===== src/rtl/uart_tx_fifo.sv =====
// UART transmitter with a transmit FIFO and built-in baud generator.
// Word length, parity, stop bits and divisor are sampled from the pins at the moment a word is popped.
module uart_tx_fifo #(
    parameter int DATA_WIDTH = 16,
    parameter int FIFO_DEPTH = 16,
    parameter int DIV_WIDTH  = 16
) (
    input  logic                          clk,
    input  logic                          rst,
    input  logic                          en,
    input  logic [DIV_WIDTH-1:0]          clk_div,
    input  logic [4:0]                    bits_per_word,
    input  logic [1:0]                    parity_mode,
    input  logic                          two_stop,
    input  logic [DATA_WIDTH-1:0]         wr_data,
    input  logic                          wr_en,
    input  logic                          ovf_clr,
    output logic                          full,
    output logic                          empty,
    output logic [$clog2(FIFO_DEPTH):0]   level,
    output logic                          overflow,
    output logic                          busy,
    output logic                          tx_done,
    output logic                          tx
);

    localparam int PW = $clog2(FIFO_DEPTH);
    localparam int LW = PW + 1;
    localparam int NW = $clog2(DATA_WIDTH + 1);

    typedef enum logic [2:0] {IDLE, START, DATA, PARITY, STOP} state_t;

    typedef struct packed {
        logic [DIV_WIDTH-1:0] div;
        logic [NW-1:0]        n;
        logic [1:0]           pmode;
        logic                 two;
        logic                 par;
    } cfg_t;

    // ---------------- FIFO ----------------
    logic [DATA_WIDTH-1:0] mem [FIFO_DEPTH];
    logic [PW-1:0]         wr_ptr, rd_ptr;
    logic [LW-1:0]         count, count_n;
    logic                  full_r, empty_r, ovf_r;
    logic                  pop, push;
    logic [DATA_WIDTH-1:0] head;

    state_t state, state_n;

    assign head = mem[rd_ptr];
    assign pop  = (state == IDLE) && en && (count != '0);
    // A pop in the same cycle frees the slot, so a write while full still lands.
    assign push = wr_en && ((count != LW'(FIFO_DEPTH)) || pop);
    assign count_n = count + LW'(push) - LW'(pop);

    always_ff @(posedge clk) begin
        if (push)
            mem[wr_ptr] <= wr_data;
    end

    always_ff @(posedge clk or posedge rst) begin
        if (rst) begin
            wr_ptr  <= '0;
            rd_ptr  <= '0;
            count   <= '0;
            full_r  <= 1'b0;
            empty_r <= 1'b1;
            ovf_r   <= 1'b0;
        end else begin
            if (push)
                wr_ptr <= wr_ptr + PW'(1);
            if (pop)
                rd_ptr <= rd_ptr + PW'(1);
            count   <= count_n;
            full_r  <= (count_n == LW'(FIFO_DEPTH));
            empty_r <= (count_n == '0);
            if (wr_en && !push)
                ovf_r <= 1'b1;
            else if (ovf_clr)
                ovf_r <= 1'b0;
        end
    end

    assign full     = full_r;
    assign empty    = empty_r;
    assign level    = count;
    assign overflow = ovf_r;

    // ---------------- configuration capture ----------------
    logic [NW-1:0]         n_sel;
    logic [DATA_WIDTH-1:0] masked;
    logic                  par_sel;

    always_comb begin
        if (bits_per_word == 5'd0 || int'(bits_per_word) > DATA_WIDTH)
            n_sel = NW'(DATA_WIDTH);
        else
            n_sel = NW'(bits_per_word);
        masked = '0;
        for (int i = 0; i < DATA_WIDTH; i++)
            masked[i] = head[i] & (i < int'(n_sel));
        case (parity_mode)
            2'b01:   par_sel = ~(^masked);
            2'b10:   par_sel = ^masked;
            2'b11:   par_sel = 1'b1;
            default: par_sel = 1'b0;
        endcase
    end

    // ---------------- transmit FSM ----------------
    logic [DIV_WIDTH-1:0]  baud_cnt, baud_n;
    logic [NW-1:0]         bit_cnt, bit_n;
    logic [DATA_WIDTH-1:0] shreg, sh_n;
    cfg_t                  cfg, cfg_n;
    logic                  bit_end, done, tx_c;

    assign bit_end = (baud_cnt == cfg.div);

    always_ff @(posedge clk or posedge rst) begin
        if (rst) begin
            state    <= IDLE;
            baud_cnt <= '0;
            bit_cnt  <= '0;
            shreg    <= '0;
            cfg      <= '0;
        end else begin
            state    <= state_n;
            baud_cnt <= baud_n;
            bit_cnt  <= bit_n;
            shreg    <= sh_n;
            cfg      <= cfg_n;
        end
    end

    always_comb begin
        state_n = state;
        baud_n  = bit_end ? '0 : baud_cnt + DIV_WIDTH'(1);
        bit_n   = bit_cnt;
        sh_n    = shreg;
        cfg_n   = cfg;
        done    = 1'b0;
        tx_c    = 1'b1;
        case (state)
            IDLE: begin
                baud_n = '0;
                bit_n  = '0;
                if (pop) begin
                    state_n = START;
                    sh_n    = head;
                    cfg_n   = '{div: clk_div, n: n_sel, pmode: parity_mode,
                                two: two_stop, par: par_sel};
                end
            end
            START: begin
                tx_c = 1'b0;
                if (bit_end)
                    state_n = DATA;
            end
            DATA: begin
                tx_c = shreg[0];
                if (bit_end) begin
                    sh_n = shreg >> 1;
                    if (bit_cnt == cfg.n - NW'(1)) begin
                        bit_n   = '0;
                        state_n = (cfg.pmode != 2'b00) ? PARITY : STOP;
                    end else begin
                        bit_n = bit_cnt + NW'(1);
                    end
                end
            end
            PARITY: begin
                tx_c = cfg.par;
                if (bit_end)
                    state_n = STOP;
            end
            STOP: begin
                // bit_cnt tracks which stop bit is on the line
                if (bit_end) begin
                    if (cfg.two && bit_cnt == '0) begin
                        bit_n = NW'(1);
                    end else begin
                        state_n = IDLE;
                        done    = 1'b1;
                    end
                end
            end
            default: state_n = IDLE;
        endcase
    end

    assign busy    = (state != IDLE);
    assign tx_done = done;
    assign tx      = tx_c;

endmodule


===== config.mk =====
export PLATFORM = asap7
export DESIGN_NAME = uart_tx_fifo
export DESIGN_NICKNAME = d
export VERILOG_FILES = /design/src/rtl/uart_tx_fifo.sv
export SDC_FILE = /design/constraint.sdc
export NUM_CORES = 1
export LEC_CHECK = 0
export BUFFER_PORTS_ARGS = -buffer_cell BUFx2_ASAP7_75t_R
export CORE_UTILIZATION = 55
export CORNER = BC
export CTS_CLUSTER_DIAMETER = 50
export DETAILED_ROUTE_END_ITERATION = 8
export GPL_ROUTABILITY_DRIVEN = 0
export PLACE_DENSITY = 0.74
export REMOVE_ABC_BUFFERS = 1
export SLEW_MARGIN = 5
export SYNTH_ARGS = -nofsm -noshare
export SYNTH_HDL_FRONTEND = slang
export SYNTH_SLANG_ARGS = --single-unit

===== constraint.sdc =====
# times in ps, capacitances in fF
create_clock -name clk -period 460 [get_ports clk]
set_input_delay 92 -clock clk [delete_from_list [all_inputs] [get_ports clk]]
set_output_delay 92 -clock clk [all_outputs]
set_load 1 [all_outputs]

==> run metrics, run 1 <==
status=completed; Placed Cells=~2000; Crit path top cell by count=XNOR2x1; GR Util M2=0.275; M3 capacity usage during global routing=0.224; largest net degree at the start of global routing=166; final setup fails=0; Crit path largest cell delay=approximately 70 ps; Setup CP Type=reg2reg; Max transition margin=0.305; Fin Hold WS=~32 ps; Ant. Diodes=0; Reg2Reg Setup Slack=slightly below 10 ps; Synth Cell Area=244 um^2; Mapped Cells=around 1900; worst slack, placed=approximately 82 ps; Critical Path RT=519 ps; Rows=between 70 and 80; leakage power=148 nW; remaining global-route overflow=0; PostCTS Resize Cnt=0; Detail Placement HPWL=between 3000 and 4000 um; FMAX=around 2200 MHz; Die Y-Extent=23.0 um; CTS root buf=BUFx4; synthesized flop and latch total=between 300 and 400; Crit. End Element=flip-flop; Initial DRC Count=between 300 and 400; Primary FF master, synth=DFFHQNx1; commonest non-fill, non-tap cell in the layout=NAND2x1; clk slew on worst S/H paths=13 ps; number of global-route vias before repair=14400; sequential area share after synthesis=0.432; clk sink count=approximately 340; async set-reset flop share out of synthesis=0.240; RSZ-0062 raised after global routing=false; fin crit period=between 400 and 500 ps; TritonRoute pass-1 iters=4; crit share post-route=0.979; crit-path cells=BUFx24, BUFx24, OA211x2, OR3x1, AO21x1, OA211x2, XNOR2x2, XNOR2x1, XNOR2x2, XNOR2x1, XNOR2x1, AND2x2, OA31x2; fin worst setup slack=between 9 and 10 ps; M4 usage=0.0206; nets@finish=a little under 2000; final wirelength=roughly 4900 um; Inserted Clock Buffers=39; Vias=~16000; CTS max path bufs=3; Max VDD drop=9.83 mV; Final Max Slew Viols=0; Overall Global Routing Usage=0.111; Yosys cell types=41; synthesized area per cell=about 0.13 um^2; Worst setup SP type=flip-flop; endpoints failing hold=0; share of layout cells above drive strength 1=0.296; Vias/cell=just under 8; slew at the pin with the worst max-slew slack=between 200 and 250 ps; antenna violation net count after detailed routing=0; Die ar.=approximately 530 um^2; htree depth=2; final design utilization=0.585; first-pass GRT wire length=approximately 7600 um; Synth-to-Final Area Change=4.83%; crit path DAT=around 510 ps; core area=437 um^2; slowest CP cell=OA211x2; io pins=56; Initial Util=0.558; max_cap viols=0; gr busiest metal=M2; pwr/cell area=about 27000 nW/um^2; Non-Filler Instances=around 2100; IO buf count=55; clk_skew=around 4.8 ps; die width=approximately 23 um; worst-skew pair later-pin latency=roughly 74 ps; wire per inst=around 2.3 um; commonest non-fill, non-tap cells in the layout=270 x NAND2x1, 256 x DFFHQNx1, 216 x AO21x1, 192 x OA21x2, 158 x INVx1; drt drc=0; yosys warns=1; Critical Path Fanout Max=157; TritonCTS clock tree=done; Hold Path Class=in2reg
==> cell type report <==
| cell class | count | area [um^2] |
|---|---|---|
| inverters | 160 | 7.06 |
| flip-flops and latches | 337 | 105 |
| repair buffers | 80 | 7.13 |
| clock buffers | 66 | 8.91 |
| tie cells | 81 | 3.54 |
| well taps | 154 | 4.49 |
| clock inverters | 1 | 0.0437 |
| multi-input cells | 1216 | 119 |
| fillers | 2222 | 181 |
==> per-layer routing <==
layer | up-vias | share of wire | wire length, um
M1 | 6195 | - | -
M2 | 8900 | 0.39 | 1920
M3 | 901 | 0.49 | 2410
M4 | 114 | 0.099 | 486
M5 | 0 | 0.021 | 104
M6 | 0 | 0 | 0
M7 | - | 0 | 0
==> stage by stage <==
stage | setup TNS, ps | instance area (um^2) | total power, mW
3_5_place_dp | 0 | 246 | 5.90
2_1_floorplan | -4007 | 235 | 5.65
3_3_place_gp | 0 | 246 | 5.86
5_1_grt | 0 | 255 | 6.98
4_1_cts | 0 | 255 | 6.73
6_report | 0 | 255 | 6.78
==> state kept, by name (all words and copies together), names as in the netlist <==
signal    flops
shreg        16
empty         1
rd_ptr        4
state         3
bit_cnt       5
cfg          25
overflow      1
level         5
full          1
mem         256
baud_cnt     16
wr_ptr        4
==> where the power goes <==
group / total [mW] / internal [mW] / switching [mW]
Combinational: 3.43 / 1.90 / 1.52
Clock: 0.848 / 0.463 / 0.385
Sequential: 2.50 / 2.07 / 0.433
==> cells by family after synthesis <==
| family | after synthesis | synth area share |
|---|---|---|
| AOI/OAI and AO/OA | 575 | 0.240 |
| adders and majority gates | 1 | 0.000838 |
| DFF | 337 | 0.432 |
| and+or+nand+nor | 595 | 0.217 |
| xor gates and xnor gates | 45 | 0.0301 |
| buffers and inverters | 300 | 0.0794 |
| other | 1 | 0.000180 |
==> final timing paths <==
check,to,cells after the start,from
min reg2reg,shreg[10],1,shreg[10]
min in group asynchronous,baud_cnt[2],2,rst
max,cfg[0],13,rd_ptr[0]
min,cfg[15],2,clk_div[6]
max reg2reg,cfg[0],13,rd_ptr[0]
max in group asynchronous,bit_cnt[1],3,rst
==> repair_timing <==
item                       in CTS  in global routing
setup endpoints to repair       0                  1
setup buffers                   0                  0
hold buffers                    0                  0
==> critical path, delay by kind of cell (launching register included) <==
kind / cells / cell delay [ps]
compound gates: 4 / 136
xor+xnor: 5 / 99
buf+inv: 2 / 49
flops: 1 / 53
simple gates: 2 / 40
==> cells in the mapped netlist, types with 12 or more instances <==
cell,count,area share
BUFx3,13,0.0047
AND3x1,43,0.015
AO21x1,216,0.078
XNOR2x2,32,0.021
OR3x1,53,0.019
DFFASRHQNx1,81,0.13
BUFx2,106,0.032
OAI21x1,17,0.0081
NOR2x1,133,0.048
OR4x1,12,0.0050
AND2x2,47,0.017
DFFHQNx1,256,0.31
OA21x2,192,0.080
OA211x2,124,0.059
NAND2x1,270,0.097
INVx1,158,0.028
OR2x2,21,0.0075
(Power assumes the default switching activity.)
==> run 2, diff against run 1 <==
- CORE_MARGIN: unset -> 2
- CTS_BUF_LIST: unset -> BUFx4_ASAP7_75t_R
- RECOVER_POWER: unset -> 25
==> run metrics, run 2 (synthesized netlist as in run 1, its figures left out) <==
status=complete, but fails checks; failing checks=capacitance limit, slew limit; Die ar.=627 um^2; Non-Filler Instances=~2100; Rows=77; first-pass GRT wire length=7720 um; worst-skew pair later-pin latency=between 70 and 80 ps; Crit. End Element=flip-flop; Die Y-Extent=roughly 25 um; final design utilization=0.586; io pins=56; Fin Hold WS=between 20 and 30 ps; Cell Area, Placed=246 um^2; nets@finish=between 1500 and 2000; crit path DAT=between 400 and 500 ps; Max transition margin=-0.0389; Critical Path RT=521 ps; Multi-input gate area=119 um^2; Detail Placement HPWL=~3100 um; hold-fix buffers at CTS=0; Top reg by flops=mem; remaining global-route overflow=0; die width=~25 um; Initial Util=0.559; crit share post-route=0.942; Overall Global Routing Usage=0.0949; number of global-route vias before repair=~14000; Synth-to-Final Area Change=4.68%; Worst setup SP type=flip-flop; pwr/cell area=roughly 26000 nW/um^2; fin crit period=~430 ps; Largest register FFs=between 200 and 300; Placed Cells=roughly 2000; endpoints failing hold=0; final wirelength=4970 um; worst slack, placed=approximately 70 ps; Routed M4 length=approximately 520 um; commonest non-fill, non-tap cell in the layout=NAND2x1; Vias=between 15000 and 20000; TritonRoute pass-1 iters=5; commonest non-fill, non-tap cells in the layout=270 x NAND2x1, 256 x DFFHQNx1, 216 x AO21x1, 192 x OA21x2, 159 x INVx1; share of layout cells above drive strength 1=0.304; Vias/cell=7.70; Post-CTS Setup Inserts=0; CTS root buf=BUFx4; clk_skew=approximately 5.4 ps; clk sink count=between 300 and 400; FMAX=approximately 2300 MHz; htree depth=2; Hold Path Class=in2reg; core area=around 440 um^2; Max VDD drop=10.5 mV; clk slew on worst S/H paths=between 10 and 15 ps; Final Max Slew Viols=52; Setup CP Type=reg2reg; CTS max path bufs=3; largest net degree at the start of global routing=about 170; PostCTS Resize Cnt=0; Ant. Diodes=0; top flop regs=mem: 256 flops, cfg: 25 flops; Inserted Clock Buffers=56; leakage power=between 100 and 150 nW; Critical Path Fanout Max=about 170; TritonCTS clock tree=done; wire length on M2=1920 um; slew at the pin with the worst max-slew slack=between 300 and 400 ps; wire per inst=2.35 um; IO buf count=55; RSZ-0062 raised after global routing=false; max_cap viols=1; antenna violation net count after detailed routing=0; M3 routed wirelength=between 2000 and 2500 um; final setup fails=0; fin worst setup slack=about 26 ps; # fillers=approximately 2300; design area=roughly 260 um^2; Initial DRC Count=approximately 390; drt drc=0; Reg area=about 110 um^2
-- run 2: cell count changes in the layout (fill, tap and decap cells not counted), sizes merged --
| cell | before | now |
|---|---|---|
| INV | 161 | 163 |
| BUF | 146 | 167 |
-- run 2: per-stage QoR --
step,TNS (ps),power (mW)
2_1_floorplan,-4007,5.65
3_3_place_gp,0,5.87
3_5_place_dp,0,5.90
4_1_cts,0,6.72
5_1_grt,0,6.95
6_report,0,6.74
-- run 2: area by class of cell --
class / count / share of cell area
Sequential cell: 337 / 0.413
Clock buffer: 87 / 0.0348
Timing Repair Buffer: 80 / 0.0262
Multi-Input combinational cell: 1216 / 0.466
Inverter: 160 / 0.0276
Clock inverter: 3 / 0.000629
Tie cell: 81 / 0.0139
Tap cell: 154 / 0.0176
-- run 2: worst paths after layout --
| kind | start | end | cells past startpoint | slack [ps] |
|---|---|---|---|---|
| min reg2reg | shreg[14] | shreg[14] | 1 | 41 |
| max reg2reg | rd_ptr[0] | cfg[0] | 13 | 26 |
| max | rd_ptr[0] | cfg[0] | 13 | 26 |
| max in group asynchronous | rst | shreg[6] | 3 | 240 |
| min | clk_div[1] | cfg[10] | 2 | 30 |
| min in group asynchronous | rst | cfg[11] | 2 | 89 |
-- run 2: where the power goes --
group / leakage, nW / switching, mW / total [mW] / internal (mW)
Sequential: 47.0 / 0.431 / 2.50 / 2.07
Clock: 6.70 / 0.388 / 0.834 / 0.446
Combinational: 93.5 / 1.51 / 3.40 / 1.90
-- run 2: worst max-delay path: stages (launching register included) --
cell	delay, ps
DFFASRHQNx1	53
BUFx24	29
AND2x2	50
AO21x1	16
AO22x1	19
OR3x1	20
OA21x2	17
OR5x1	34
OA21x2	15
XNOR2x1	11
XNOR2x1	18
XNOR2x1	20
AND2x2	18
OA31x2	20
-- run 2: routing by layer --
metal,global-route usage,vias to the layer above
M1,-,6239
M2,0.228,9015
M3,0.188,929
M4,0.0250,129
M5,0.0218,2
M6,0,0
M7,0,-
==> run 3, diff against run 2 <==
- clock period: 460 -> 420 ps (I/O delays scaled with it)
==> run metrics, run 3 (synthesized netlist as in run 1, its figures left out) <==
Initial DRC Count=around 360; worst-skew pair later-pin latency=about 76 ps; clk_skew=4.62 ps; first-pass GRT wire length=7770 um; IO buf count=55; max_cap viols=0; htree depth=2; design area=approximately 260 um^2; Top reg by flops=mem; final design utilization=0.589; Worst setup SP type=flip-flop; Max VDD drop=11.1 mV; setup_tns=0 ps; Die ar.=roughly 630 um^2; Rows=slightly below 80; TritonCTS clock tree=done; clk sink count=around 340; slew at the pin with the worst max-slew slack=between 200 and 250 ps; final setup fails=0; endpoints failing hold=0; TritonRoute pass-1 iters=4; RSZ-0062 raised after global routing=false; Setup CP Type=reg2reg; Vias=around 16000; final wirelength=just over 5000 um; number of global-route vias before repair=about 15000; CTS root buf=BUFx4; Cell Area, Placed=about 250 um^2; Ant. Diodes=0; Placed Cells=2036; Largest register FFs=between 200 and 300; remaining global-route overflow=0; CTS max path bufs=3; pwr/cell area=just under 30000 nW/um^2; io pins=56; top flop regs=mem: 256 flops, cfg: 25 flops; Die Y-Extent=between 20 and 30 um; Critical Path RT=around 480 ps; Hold Path Class=in2reg; crit share post-route=0.929; largest net degree at the start of global routing=between 150 and 200; Detail Placement HPWL=3210 um; crit path DAT=roughly 450 ps; antenna violation net count after detailed routing=0; fin crit period=~390 ps; leakage power=roughly 150 nW; clk slew on worst S/H paths=14 ps; Critical Path Fanout Max=24; core area=around 440 um^2; Inserted Clock Buffers=56; Non-Filler Instances=about 2100; FMAX=2560 MHz; commonest non-fill, non-tap cell in the layout=NAND2x1; wire per inst=about 2.4 um; drt drc=0; Final Max Slew Viols=0; Crit. End Element=flip-flop; Overall Global Routing Usage=0.0955; die width=25.0 um; Vias/cell=between 7 and 8; nets@finish=about 2000; status=completed; Initial Util=0.559; Max transition margin=0.373; commonest non-fill, non-tap cells in the layout=270 x NAND2x1, 256 x DFFHQNx1, 216 x AO21x1, 192 x OA21x2, 158 x INVx1; Synth-to-Final Area Change=5.30%; share of layout cells above drive strength 1=0.310
## run 3: cell count changes in the layout (fill, tap and decap cells not counted), sizes merged
| cell | delta |
|---|---|
| BUF | +7 |
| INV | +8 |
## run 3: path summary, 6_finish.rpt
path,slack [ps],to,start,cells past startpoint
max,30,cfg[0],rd_ptr[0],13
min,22,cfg[24],clk_div[15],2
max reg2reg,30,cfg[0],rd_ptr[0],13
min reg2reg,40,shreg[14],shreg[14],1
max in group asynchronous,234,rd_ptr[3],rst,3
min in group asynchronous,55,cfg[11],rst,2
## run 3: repair_timing
action                                  4_1_cts  5_1_grt
gates resized for setup                       0        0
setup buffers                                 0        0
endpoints found under the setup margin        0        1
hold buffers                                  0        0
## run 3: metrics by stage
step,power (mW),hold slack (ps),setup WS [ps]
finish,7.40,21.6,29.8
global route,7.64,14.0,23.3
CTS,7.38,17.1,45.7
detailed placement,6.47,40.0,50.1
global placement,6.44,39.4,52.9
floorplan,6.17,38.0,-406
## run 3: layer usage
metal | wire length, um | vias to the layer above | track usage
M7 | 0 | - | 0
M5 | 149 | 2 | 0.0216
M4 | 537 | 132 | 0.0238
M2 | 1910 | 9019 | 0.226
M3 | 2480 | 944 | 0.193
M1 | - | 6264 | -
M6 | 0 | 0 | 0
## run 3: layout make-up
class                           count  area [um^2]
Inverter                          160         7.04
Clock buffer                       85         8.68
Multi-Input combinational cell   1216          119
Sequential cell                   337          105
Tie cell                           81         3.54
Timing Repair Buffer               89         7.90
Tap cell                          154         4.49
Clock inverter                     11        0.642
Fill cell                        2278          179
## run 3: critical path, cell delays in order, from the launching register on
cell and delay [ps]:
DFFASRHQNx1 62, INVx2 45, BUFx6f 29, NAND2x1 7, OA211x2 27, OR4x1 27
AOI221x1 27, XNOR2x1 22, AO21x1 18, XNOR2x2 23, XNOR2x1 17, XNOR2x1 19
AND2x2 18, OA31x2 20
## run 3: where the power goes
group	switching, mW	internal [mW]	leakage [nW]
Sequential	0.479	2.27	47.0
Clock	0.440	0.483	6.83
Combinational	1.67	2.07	94.9
